<file path="config.mk">
export PLATFORM = asap7
export DESIGN_NAME = synch_fifo_drain
export DESIGN_NICKNAME = d
export VERILOG_FILES = /design/src/rtl/synch_fifo_drain.sv
export SDC_FILE = /design/constraint.sdc
export NUM_CORES = 1
export LEC_CHECK = 0
export BUFFER_PORTS_ARGS = -buffer_cell BUFx2_ASAP7_75t_R
export CAP_MARGIN = 20
export CORE_MARGIN = 1.2
export CORE_UTILIZATION = 35
export CORNER = TC
export CTS_BUF_LIST = BUFx8_ASAP7_75t_R
export DETAILED_ROUTE_END_ITERATION = 8
export RECOVER_POWER = 50
export SLEW_MARGIN = 5
export SYNTH_ARGS = -nofsm -noshare
export SYNTH_HDL_FRONTEND = slang
export SYNTH_SLANG_ARGS = --single-unit
</file>
<file path="constraint.sdc">
# times in ps, capacitances in fF
create_clock -name clk -period 228 [get_ports clk]
set_input_delay 11.4 -clock clk [delete_from_list [all_inputs] [get_ports clk]]
set_output_delay 11.4 -clock clk [all_outputs]
set_load 3 [all_outputs]
</file>
<file path="src/rtl/synch_fifo_drain.sv">
// -----------------------------------------------------------------------------
// synch_fifo_drain
//
// Read-side controller for the 8-bit synchronous FIFO. Pulls words from the
// FIFO read port into a 3-entry skid buffer and presents them on a downstream
// valid/ready stream at up to one word per cycle. A read is only issued when
// the FIFO is non-empty and the buffer is guaranteed to have a free slot for
// the word when it arrives one cycle later, so no overflow is possible.
//
// Ports:
//   clk         rising-edge clock
//   rst         asynchronous, active-high reset
//   en          read enable; low stops new FIFO reads (buffer still drains)
//   flush       synchronous discard of buffered and in-flight words
//   fifo_empty  registered FIFO empty flag
//   fifo_data   FIFO data_out, valid the cycle after fifo_rd
//   fifo_rd     FIFO read strobe
//   m_valid     downstream word available
//   m_ready     downstream accepts the word
//   m_data      downstream word
//   word_cnt    count of accepted words (wraps)
//   idle        buffer empty and no read in flight
// -----------------------------------------------------------------------------
module synch_fifo_drain #(
    parameter int DW = 8,
    parameter int CW = 16
) (
    input  logic          clk,
    input  logic          rst,
    input  logic          en,
    input  logic          flush,
    input  logic          fifo_empty,
    input  logic [DW-1:0] fifo_data,
    output logic          fifo_rd,
    output logic          m_valid,
    input  logic          m_ready,
    output logic [DW-1:0] m_data,
    output logic [CW-1:0] word_cnt,
    output logic          idle
);

    logic [DW-1:0] buf_mem [0:2];
    logic [1:0]    head;
    logic [1:0]    tail;
    logic [1:0]    cnt;
    logic          pend;
    logic [2:0]    fill;
    logic          push;
    logic          pop;

    // Pointers walk 0 -> 1 -> 2 -> 0 over the 3 buffer slots.
    function automatic logic [1:0] next_ptr(input logic [1:0] p);
        return (p == 2'd2) ? 2'd0 : p + 2'd1;
    endfunction

    // Words held plus the word already requested from the FIFO. A new read is
    // only safe while this leaves a slot free for the returning word. Only
    // registered state feeds this, so m_ready never reaches fifo_rd.
    assign fill    = {1'b0, cnt} + {2'b00, pend};
    assign fifo_rd = en && !fifo_empty && !flush && (fill <= 3'd2);

    assign m_valid = (cnt != 2'd0);
    assign m_data  = buf_mem[head];
    assign idle    = (cnt == 2'd0) && !pend;

    // A flush overrides both capture and pop; a pop in the flush cycle is
    // neither consumed nor counted.
    assign push = pend && !flush;
    assign pop  = m_valid && m_ready && !flush;

    // NOTE: all state below uses non-blocking assignments so every register
    // samples pre-edge values; blocking here would let cnt/pointer updates
    // race each other within the same edge.
    always_ff @(posedge clk or posedge rst) begin
        if (rst) begin
            // NOTE: the buffer is only three words, and clearing it is what
            // makes m_data read 0 out of reset; a deep memory would not be
            // reset, since its contents are never observed before being written.
            for (int i = 0; i < 3; i++) begin
                buf_mem[i] <= '0;
            end
            head     <= '0;
            tail     <= '0;
            cnt      <= '0;
            pend     <= 1'b0;
            word_cnt <= '0;
        end else if (flush) begin
            head <= '0;
            tail <= '0;
            cnt  <= '0;
            pend <= 1'b0;
        end else begin
            pend <= fifo_rd;

            if (push) begin
                buf_mem[tail] <= fifo_data;
                tail          <= next_ptr(tail);
            end

            if (pop) begin
                head     <= next_ptr(head);
                word_cnt <= word_cnt + CW'(1);
            end

            // Simultaneous capture and pop leaves the occupancy unchanged.
            if (push && !pop) begin
                cnt <= cnt + 2'd1;
            end else if (pop && !push) begin
                cnt <= cnt - 2'd1;
            end
        end
    end

endmodule
</file>
# == After elaboration in Yosys (flattened, before gate mapping) ==
# Index checks and enable logic that the tools add are counted.
# op_classes
n_addsub,6
order_cmp,4
eq_ne,2
muxes,16
bitwise_logic,3
reduce_logical,22
# op_table
operator,count
$bwmux W24,1
$mux W8,3
$mux W2,9
$add A16 B1 Y16 const B,1
$bmux W8 S2,1
$demux W8 S2,1
$logic_and A1 B1 Y1,10
$add A2 B1 Y2 const B,3
$ge A3 B3 Y1 const B,2
$not A2 Y3,2
$reduce_bool A2 Y1,3
$logic_not A1 Y1,5
$eq A2 B2 Y1 const B,2
$reduce_and A2 Y1,2
$add A2 B1 Y3,1
$le A3 B2 Y1 const B,1
$lt A3 B1 Y1 const B,1
$reduce_bool A3 Y1,1
$logic_not A2 Y1,1
$sub A2 B1 Y2 const B,1
$mux W1,1
$not A1 Y1,1
# word_totals
register_bits,47
inputBits,14
output_inout_bits,27
elab_cells,61

# == Depth between registers and ports, before layout ==
# Gate-level depths: netlist of run 1.
# depth
word_depth,7
depth_mapped,6
depth_no_buf,5

# == Worst setup path before layout of run 1 ==
# No wires, ideal clock.
# synth_path
path_type,reg-to-reg
from,register cnt[0]
to,register word_cnt[10]
setup_ps,28.1
t_arrival_ps,239.1
t_required_ps,199.9
path_slack_ps,-39.2
stages_incl_launch_ff,6
path_buffers,1
period_less_slack_ps,267.2
path_cell_list,DFFASRHQNx1 AND2x2 OR4x1 BUFx6f OR5x1 XNOR2x1
# synth_via
elab_chain_cells,4
# synth_lines
element,line_no,text
"start, declared",45,logic [1:0] cnt;
"start signal, assigned",107,cnt <= cnt + 2'd1;
"start signal, assigned",109,cnt <= cnt - 2'd1;
$reduce_bool A2 Y1,62,assign m_valid = (cnt != 2'd0);
$logic_and A1 B1 Y1 (2 in a row),69,assign pop = m_valid && m_ready && !flush;
$reduce_and A2 Y1 (no line),--,
"end signal, assigned",102,word_cnt <= word_cnt + CW'(1);
"end, declared",38,"output logic [CW-1:0] word_cnt,"
# Every way passes these cells.
# A chain may end at the register's enable or synchronous reset.

# == Worst setup path in the final report of run 1 ==
# layout_path
from,register word_cnt[0]
to,register word_cnt[15]
# layout_via
elab_chain_cells,1
# layout_lines
element,line_no
$add A16 B1 Y16,102
# Every way passes these cells.

==> results.json, run 1 <==
{
  "outcome": "complete, but fails checks",
  "violations": "setup timing",
  "port_buffers": 40,
  "rows": 36,
  "grt_pass1_vias": 2363,
  "routabilityCongestion": 0.522,
  "regArea_um2": 17.8,
  "cts_root_buf": "BUFx8",
  "setup_viol": 20,
  "p_clk_share_pct": 26.0,
  "p_seq_share_pct": 41.3,
  "tightest_slew_ps": 160,
  "crit_fanout": 5,
  "drv_cap": 0,
  "syn_to_final_growth_pct": 33.8,
  "hold_violations": 0,
  "slew_viol_final": 0,
  "yosysUniqueCellTypes": 23,
  "switchingPower_mw": 0.194,
  "cts_tree": "built",
  "power.total_mw": 0.636,
  "switching_share_pct": 30.6,
  "arrival_ps": 276,
  "drc_errors": 0,
  "die_h_um": 12.3,
  "fillers": 510,
  "clkSlewWorstSetupHoldPaths_ps": 17,
  "timing.final.crit_share_pct": 108,
  "drt_iter0_drc": 84,
  "worstSetupStartpointType": "flip-flop",
  "synthTopCellsByArea": "DFFASRHQNx1 51%, NAND2x1 11%, OA21x2 7.4%",
  "start_util_pct": 36.1,
  "grt_overflow": 0,
  "postSynthAreaPerCell_um2": 0.149,
  "grt_pass1_wl_um": 1090,
  "dr.pass1.iters": 2,
  "yosysTopAreaCellShare_pct": 51.4,
  "worst-setup-path-type": "flip-flop to flip-flop",
  "skew_ps": 2.74,
  "viasPerCell": 5.71,
  "clockBufferDepth": 2,
  "grt_usage_pct": 5.49,
  "post-place-ws_ps": -34.7,
  "nNetsFinal": 374,
  "dieWidth_um": 12.3,
  "crit_path_end_kind": "flip-flop",
  "synth_area_um2": 34.6,
  "period_minus_slack_ps": 246,
  "intPower_mw": 0.441,
  "powerDensity_nw_per_um2": 13700,
  "detail-route-antenna-nets": 0,
  "comb_power_share_pct": 32.6,
  "ff2ff_path_depth": 4,
  "n_antenna_cell": 0,
  "total_leakage_power_nw": 34.6,
  "cp_data_required_time_ps": 259,
  "rsz0062_at_grt": "true",
  "hold_path_depth": 3,
  "hold_class": "input pin to flip-flop",
  "drive_gt1_share_pct": 39.7,
  "timing.final.ws_setup_ps": -17.6,
  "grt_max_degree": 36,
  "ys_ff_latch": 47,
  "fin_setup_tns_ps": -134,
  "ys_warn_count": 1,
  "dieArea_um2": 152,
  "io-pin-count": 41,
  "multi_input_area_um2": 14.6,
  "vias": 2467,
  "wl_per_cell_um": 1.51,
  "cts_max_level": 2,
  "totalWireLength_um": 651,
  "slew_headroom_pct": 50.1,
  "dp.cells": 402,
  "fmax_mhz": 4070,
  "place_hpwl_um": 462,
  "irDropWorstVdd_mv": 4.14,
  "seq_area_frac_synth_pct": 51.4,
  "synth_largest_area_cell": "DFFASRHQNx1",
  "clkSinkCount": 47,
  "clk_latency_ps": 49,
  "instances_no_fill": 432,
  "core_um2": 96.1,
  "cts-buffers-inserted": 5,
  "synth_cells": 232
}
final timing paths:
kind / slack [ps] / endpoint / start
min: 6 / buf_mem[15]$_DFFE_PP0P_ / fifo_data[7]
max: -18 / word_cnt[15]$_DFFE_PP0P_ / word_cnt[0]$_DFFE_PP0P_
max reg2reg: -18 / word_cnt[15]$_DFFE_PP0P_ / word_cnt[0]$_DFFE_PP0P_
max in group asynchronous: 84 / buf_mem[12]$_DFFE_PP0P_ / rst
min in group asynchronous: 18 / word_cnt[12]$_DFFE_PP0P_ / rst
min reg2reg: 70 / buf_mem[8]$_DFFE_PP0P_ / buf_mem[8]$_DFFE_PP0P_
cell usage after synthesis:
master and n:
OAI21x1 5, OA211x2 1, OR5x1 4, AO21x1 4
DFFASRHQNx1 47, BUFx2 11, NOR2x1 2, OR2x2 2
INVx1 33, OR4x1 10, AOI21x1 1, BUFx6f 1
XNOR2x2 11, NAND2x1 43, AND4x1 2, AO32x1 8
AND3x1 2, AND2x2 7, OA21x2 25, OR3x1 8
TIEHIx1 1, XNOR2x1 3, XOR2x2 1
sequential cells by signal, summed over array words and instances, names as in the netlist:
register / count
word_cnt: 16
cnt: 2
head: 2
tail: 2
buf_mem: 24
pend: 1
placed cells by master (no fill, tap or decap):
master,Yosys,layout
XOR2x2,1,1
OR5x1,4,4
XNOR2x1,3,3
OR4x2,0,1
XNOR2x2,11,11
AND3x1,2,2
OAI21x1,5,5
AND2x4,0,1
OR2x2,2,2
NAND2x1,43,43
BUFx6f,1,6
AND4x1,2,2
AOI21x1,1,1
NOR2x2,0,1
OA21x2,25,25
BUFx3,0,34
BUFx2,11,46
OA211x2,1,1
BUFx8,0,6
INVx1,33,32
TIEHIx1,1,47
AO32x1,8,8
NOR2x1,2,1
AND2x2,7,6
OR4x1,10,10
INVx2,0,2
AO21x1,4,4
DFFASRHQNx1,47,47
OR3x1,8,8
what timing repair did:
item / in CTS / in global routing
hold endpoints to repair: 38 / 0
pin swaps: 22 / 3
gates resized for setup: 16 / 1
setup buffers: 6 / 3
cloned: 1 / 0
hold buffers: 14 / 0
setup endpoints to repair: 21 / 21
logic make-up (layout without fill, tap and decap cells):
| family | after synthesis | count (layout) | share of synthesized area, % |
|---|---|---|---|
| simple gates | 80 | 81 | 21.0 |
| xor+xnor | 15 | 15 | 7.07 |
| buf+inv | 45 | 126 | 6.90 |
| other cells | 1 | 47 | 0.126 |
| compound gates | 44 | 44 | 13.4 |
| flops | 47 | 47 | 51.4 |
through the flow:
stage          instance area, um2  utilization, %  hold slack (ps)
6_report                     46.4            48.3             5.69
5_1_grt                      46.4            48.3             4.72
3_3_place_gp                 43.1            44.8             25.1
2_1_floorplan                36.9               -             22.1
4_1_cts                      46.2            48.1             1.41
3_5_place_dp                 43.1            44.8             25.1
layout make-up:
| cell class | count | share of cell area (%) |
|---|---|---|
| Tie cell | 47 | 4.43 |
| Sequential cell | 47 | 38.4 |
| Clock inverter | 1 | 0.126 |
| Multi-Input combinational cell | 140 | 31.5 |
| Tap cell | 72 | 4.53 |
| Timing Repair Buffer | 86 | 15.5 |
| Inverter | 33 | 3.14 |
| Clock buffer | 6 | 2.26 |
metal layers:
layer | share of wire (%) | vias to the layer above | wire (um) | global-route usage [%]
M2 | 39 | 1343 | 253 | 12.4
M5 | 2.9 | 0 | 19 | 1.55
M6 | 0 | 0 | 0 | 0
M4 | 8.8 | 25 | 57 | 1.98
M7 | 0 | - | 0 | 0
M1 | - | 962 | - | -
M3 | 49 | 137 | 321 | 10.9
power by group through the flow:
stage                     Combinational [mW]  Sequential [mW]  Clock [mW]
after detailed placement               0.192            0.267           0
after floorplan                        0.127            0.271           0
after global routing                   0.218            0.265       0.175
final                                  0.208            0.263       0.165
after CTS                              0.210            0.263       0.168
after global placement                 0.192            0.267           0
critical path: stages, from the launching register on:
cell and delay, ps:
DFFASRHQNx1 62, OR4x1 46, OR4x2 51, OR4x1 38
XNOR2x2 30
(Power assumes the default switching activity.)
==> run 2, diff against run 1 <==
--- a/config.mk
+++ b/config.mk
@@ -12,6 +12,7 @@
 export CORNER = TC
 export CTS_BUF_LIST = BUFx8_ASAP7_75t_R
 export DETAILED_ROUTE_END_ITERATION = 8
+export HOLD_SLACK_MARGIN = 6.0
 export RECOVER_POWER = 50
 export SLEW_MARGIN = 5
 export SYNTH_ARGS = -nofsm -noshare
==> constraint.sdc (replaced) <==
# times in ps, capacitances in fF
create_clock -name clk -period 247 [get_ports clk]
set_input_delay 12.35 -clock clk [delete_from_list [all_inputs] [get_ports clk]]
set_output_delay 12.35 -clock clk [all_outputs]
set_load 3 [all_outputs]
==> run 2 against run 1 <==
Against the previous run: the flow still finishes with violations (setup timing); first-iteration DRC count is 3.6% higher; combinational power is 12% lower; register-to-register slack better by 14 ps; critical endpoint unchanged; highest routed layer unchanged.
==> results.json, run 2 (same netlist as run 1, synthesis figures left out) <==
{
  "outcome": "complete, but fails checks",
  "violations": "setup timing",
  "clkSlewWorstSetupHoldPaths_ps": 18,
  "final_common_cell": "BUFx2",
  "cts_tree": "built",
  "total_leakage_power_nw": 32.7,
  "syn_to_final_growth_pct": 32.8,
  "post-place-ws_ps": -12.8,
  "worstSetupStartpointType": "flip-flop",
  "skew_ps": 2.58,
  "largest_reg_flops": 24,
  "grt_max_degree": 27,
  "die_h_um": 12.3,
  "grt_overflow": 0,
  "vias": 2520,
  "regArea_um2": 17.8,
  "rows": 36,
  "hold_class": "input pin to flip-flop",
  "worst-setup-path-type": "flip-flop to flip-flop",
  "viasPerCell": 5.78,
  "totalWireLength_um": 668,
  "io-pin-count": 41,
  "top_regs": "buf_mem: 24 flops, word_cnt: 16 flops",
  "clockBufferDepth": 2,
  "fillers": 545,
  "grt_usage_pct": 5.66,
  "fin_setup_tns_ps": -8.22,
  "cp_data_required_time_ps": 280,
  "nNetsFinal": 377,
  "cts-buffers-inserted": 5,
  "switching_share_pct": 32.6,
  "n_antenna_cell": 0,
  "p_seq_share_pct": 42.0,
  "grt_pass1_vias": 2377,
  "top_register": "buf_mem",
  "slew_headroom_pct": 30.0,
  "intPower_mw": 0.389,
  "slew_viol_final": 0,
  "hold_violations": 0,
  "wl_per_cell_um": 1.53,
  "drive_gt1_share_pct": 40.4,
  "timing.final.ws_setup_ps": -4.09,
  "drt_iter0_drc": 87,
  "arrival_ps": 284,
  "place_hpwl_um": 464,
  "cts_max_level": 2,
  "drc_errors": 0,
  "core_um2": 96.1,
  "routabilityCongestion": 0.511,
  "switchingPower_mw": 0.188,
  "powerDensity_nw_per_um2": 12500,
  "irDropWorstVdd_mv": 3.86,
  "setup_viol": 3,
  "clk_latency_ps": 49,
  "p_clk_share_pct": 26.4,
  "dieWidth_um": 12.3,
  "final_cell_mix": "69 x BUFx2, 47 x DFFASRHQNx1, 47 x TIEHIx1, 43 x NAND2x1, 32 x INVx1",
  "tightest_slew_ps": 224,
  "drv_cap": 0,
  "crit_path_end_kind": "flip-flop",
  "crit_fanout": 5,
  "clkSinkCount": 47,
  "fmax_mhz": 3980,
  "timing.final.crit_share_pct": 102,
  "rsz0062_at_grt": "true",
  "period_minus_slack_ps": 251,
  "dieArea_um2": 152,
  "cts_root_buf": "BUFx8",
  "grt_pass1_wl_um": 1120,
  "start_util_pct": 36.1,
  "dr.pass1.iters": 2,
  "multi_input_area_um2": 14.6,
  "detail-route-antenna-nets": 0,
  "port_buffers": 40,
  "comb_power_share_pct": 31.5
}
==> run 2: changes by cell type in the layout (fill, tap and decap cells not counted), sizes merged <==
cell	before	now
INV	34	36
BUF	92	94
==> run 2: through the flow <==
| stage | hold WS [ps] | area [um2] | cells | total power, mW | util [%] |
|---|---|---|---|---|---|
| floorplan | 23.0 | 36.7 | 278 | 0.367 | - |
| global placement | 35.4 | 42.6 | 399 | 0.421 | 44.4 |
| detailed placement | 35.7 | 42.6 | 399 | 0.422 | 44.4 |
| CTS | 6.06 | 45.7 | 433 | 0.581 | 47.6 |
| global route | 6.83 | 46.0 | 436 | 0.599 | 47.9 |
| finish | 6.73 | 46.0 | 436 | 0.576 | 47.9 |
==> run 2: metal layers <==
layer  vias up  GRT usage, %  routed length (um)
M7           -             0                   0
M1         969             -                   -
M4          20          2.34                  54
M5           0          1.30                  16
M6           0             0                   0
M3         115          10.9                 323
M2        1416          13.2                 274
==> run 2: layout make-up <==
class                           instances  area share [%]
Multi-Input combinational cell        140            31.7
Clock buffer                            5            1.90
Timing Repair Buffer                   89            15.0
Tap cell                               72            4.56
Clock inverter                          3           0.507
Sequential cell                        47            38.7
Tie cell                               47            4.47
Inverter                               33            3.17
==> run 2: path summary, 6_finish.rpt <==
kind | startpoint | to | slack [ps] | cells after the start
max | word_cnt[3]$_DFFE_PP0P_ | word_cnt[15]$_DFFE_PP0P_ | -4 | 4
min | fifo_data[0] | buf_mem[0]$_DFFE_PP0P_ | 7 | 3
max reg2reg | word_cnt[3]$_DFFE_PP0P_ | word_cnt[15]$_DFFE_PP0P_ | -4 | 4
min reg2reg | buf_mem[14]$_DFFE_PP0P_ | buf_mem[14]$_DFFE_PP0P_ | 70 | 2
max in group asynchronous | rst | word_cnt[10]$_DFFE_PP0P_ | 62 | 5
min in group asynchronous | rst | word_cnt[4]$_DFFE_PP0P_ | 50 | 4
==> run 2: power by group through the flow <==
stage | sequential [mW] | combinational (mW) | clock, mW
floorplan | 0.250 | 0.117 | 0
global placement | 0.246 | 0.175 | 0
detailed placement | 0.247 | 0.174 | 0
CTS | 0.243 | 0.183 | 0.156
global route | 0.244 | 0.192 | 0.162
finish | 0.242 | 0.182 | 0.152
==> run 2: critical path: stages, from the launching register on <==
cell         delay (ps)
DFFASRHQNx1          62
OR4x1                46
OR4x2                56
OR4x1                39
XNOR2x2              30
==> run 2: repair_timing <==
item	in CTS	in global routing
gates cloned	1	0
pin swaps	3	3
hold buffers	25	2
gates resized for setup	1	6
setup buffers	0	1
setup endpoints to repair	6	16
hold endpoints to repair	52	3
==> run 3, diff against run 2 <==
==> constraint.sdc (replaced) <==
# times in ps, capacitances in fF
create_clock -name clk -period 210 [get_ports clk]
set_input_delay 10.5 -clock clk [delete_from_list [all_inputs] [get_ports clk]]
set_output_delay 10.5 -clock clk [all_outputs]
set_load 3 [all_outputs]
==> run 3 against run 2 <==
Against the previous run: the flow still finishes with violations (setup timing); register-to-register slack lost 29 ps; sequential share of layout area shrank 2.1 points; clock power is 13% higher; power up 21%; global-route usage is 0.17 points higher; critical path type unchanged; largest power group unchanged.
==> results.json, run 3 (same netlist as run 1, synthesis figures left out) <==
{
  "cts-buffers-inserted": 5,
  "irDropWorstVdd_mv": 4.48,
  "design_area_um2": 48.6,
  "tightest_slew_ps": 144,
  "cp_data_required_time_ps": 242,
  "fmax_mhz": 4110,
  "slew_viol_final": 0,
  "n_antenna_cell": 0,
  "setup_viol": 47,
  "syn_to_final_growth_pct": 40.2,
  "dieWidth_um": 12.3,
  "worst-setup-path-type": "flip-flop to flip-flop",
  "drt_iter0_drc": 88,
  "rows": 36,
  "drv_cap": 0,
  "clkSlewWorstSetupHoldPaths_ps": 17,
  "port_buffers": 40,
  "hold_class": "input pin to flip-flop",
  "place_hpwl_um": 477,
  "skew_ps": 2.06,
  "grt_max_degree": 19,
  "violations": "setup timing",
  "arrival_ps": 275,
  "totalWireLength_um": 704,
  "power.total_mw": 0.698,
  "drc_errors": 0,
  "powerDensity_nw_per_um2": 14400,
  "crit_family": "simple AND/OR/NAND/NOR gates",
  "die_h_um": 12.3,
  "cts_tree": "built",
  "clkSinkCount": 47,
  "slowest_stage": "DFFASRHQNx1",
  "crit_buf_inv": 0,
  "io-pin-count": 41,
  "clk_latency_ps": 48,
  "place_area_um2": 43.4,
  "fillers": 519,
  "dr.pass1.iters": 3,
  "worstSetupStartpointType": "flip-flop",
  "timing.final.ws_setup_ps": -33.1,
  "nNetsFinal": 390,
  "instances_no_fill": 449,
  "routabilityCongestion": 0.516,
  "detail-route-antenna-nets": 0,
  "final_common_cell": "BUFx2",
  "viasPerCell": 5.69,
  "slew_headroom_pct": 55.0,
  "regArea_um2": 17.8,
  "rsz0062_at_grt": "true",
  "hold_violations": 0,
  "cts_root_buf": "BUFx8",
  "core_um2": 96.1,
  "grt_overflow": 0,
  "cpPeakStageDelay_ps": 61,
  "grt_usage_pct": 5.83,
  "crit_fanout": 5,
  "crit_path_end_kind": "flip-flop",
  "timing.final.crit_share_pct": 116,
  "cts_max_level": 2,
  "final_cell_mix": "54 x BUFx2, 47 x DFFASRHQNx1, 47 x TIEHIx1, 41 x BUFx3, 32 x INVx1",
  "outcome": "complete, but fails checks",
  "period_minus_slack_ps": 243,
  "dieArea_um2": 152,
  "reg2reg_slack_ps": -33,
  "top_regs": "buf_mem: 24 flops, word_cnt: 16 flops",
  "fin_setup_tns_ps": -761,
  "fin_util_pct": 50.6,
  "total_leakage_power_nw": 37.8,
  "dp.cells": 405,
  "holdWs_ps": 6.98,
  "post-place-ws_ps": -53.0,
  "wl_per_cell_um": 1.57,
  "start_util_pct": 36.1,
  "cp_common_cell": "OR4x1",
  "grt_pass1_wl_um": 1150,
  "top_register": "buf_mem",
  "largest_reg_flops": 24,
  "multi_input_area_um2": 15.4,
  "vias": 2554,
  "clockBufferDepth": 2,
  "drive_gt1_share_pct": 46.2,
  "grt_pass1_vias": 2429,
  "path_cells": "OR4x1, OR4x2, OR4x1, XNOR2x2"
}
==> run 3: final timing paths <==
check                                   startpoint                       end  depth (start not counted)
setup reg to reg           word_cnt[3]$_DFFE_PP0P_  word_cnt[15]$_DFFE_PP0P_                          4
setup / recovery           word_cnt[3]$_DFFE_PP0P_  word_cnt[15]$_DFFE_PP0P_                          4
hold / removal                        fifo_data[2]   buf_mem[18]$_DFFE_PP0P_                          3
hold reg to reg             buf_mem[8]$_DFFE_PP0P_    buf_mem[8]$_DFFE_PP0P_                          2
max in group asynchronous                      rst   buf_mem[23]$_DFFE_PP0P_                          5
min in group asynchronous                      rst  word_cnt[12]$_DFFE_PP0P_                          4
==> run 3: final cells by class <==
type / count / area share (%)
multi-input cells: 140 / 31.8
inverters: 33 / 3.00
clock buffers: 5 / 1.80
tie cells: 47 / 4.23
repair buffers: 102 / 17.8
well taps: 72 / 4.32
clock inverters: 3 / 0.360
flip-flops and latches: 47 / 36.7
==> run 3: power by group <==
part           internal [mW]  total [mW]  switching [mW]  leakage (nW)
Sequential             0.260       0.290          0.0301          8.39
Clock                 0.0850       0.171          0.0860          1.35
Combinational          0.130       0.236           0.107          28.1
Total                  0.475       0.698           0.223          37.8
==> run 3: worst register-to-register path, stage by stage (launching register included) <==
cell,delay [ps]
DFFASRHQNx1,61
OR4x1,46
OR4x2,51
OR4x1,39
XNOR2x2,30
==> run 3: metal layers <==
layer | track usage [%] | vias up | routed length, um
M5 | 1.39 | 0 | 18
M2 | 13.5 | 1410 | 277
M7 | 0 | - | 0
M3 | 11.6 | 129 | 347
M1 | - | 996 | -
M6 | 0 | 0 | 0
M4 | 2.05 | 19 | 60
==> run 3: repair_timing <==
action                     in CTS  in global routing
hold endpoints to repair       42                  0
setup buffers                   8                  4
pin swaps                      27                  3
resized for setup              21                 12
setup endpoints to repair      32                 48
gates cloned                    2                  1
hold buffers                   22                  0
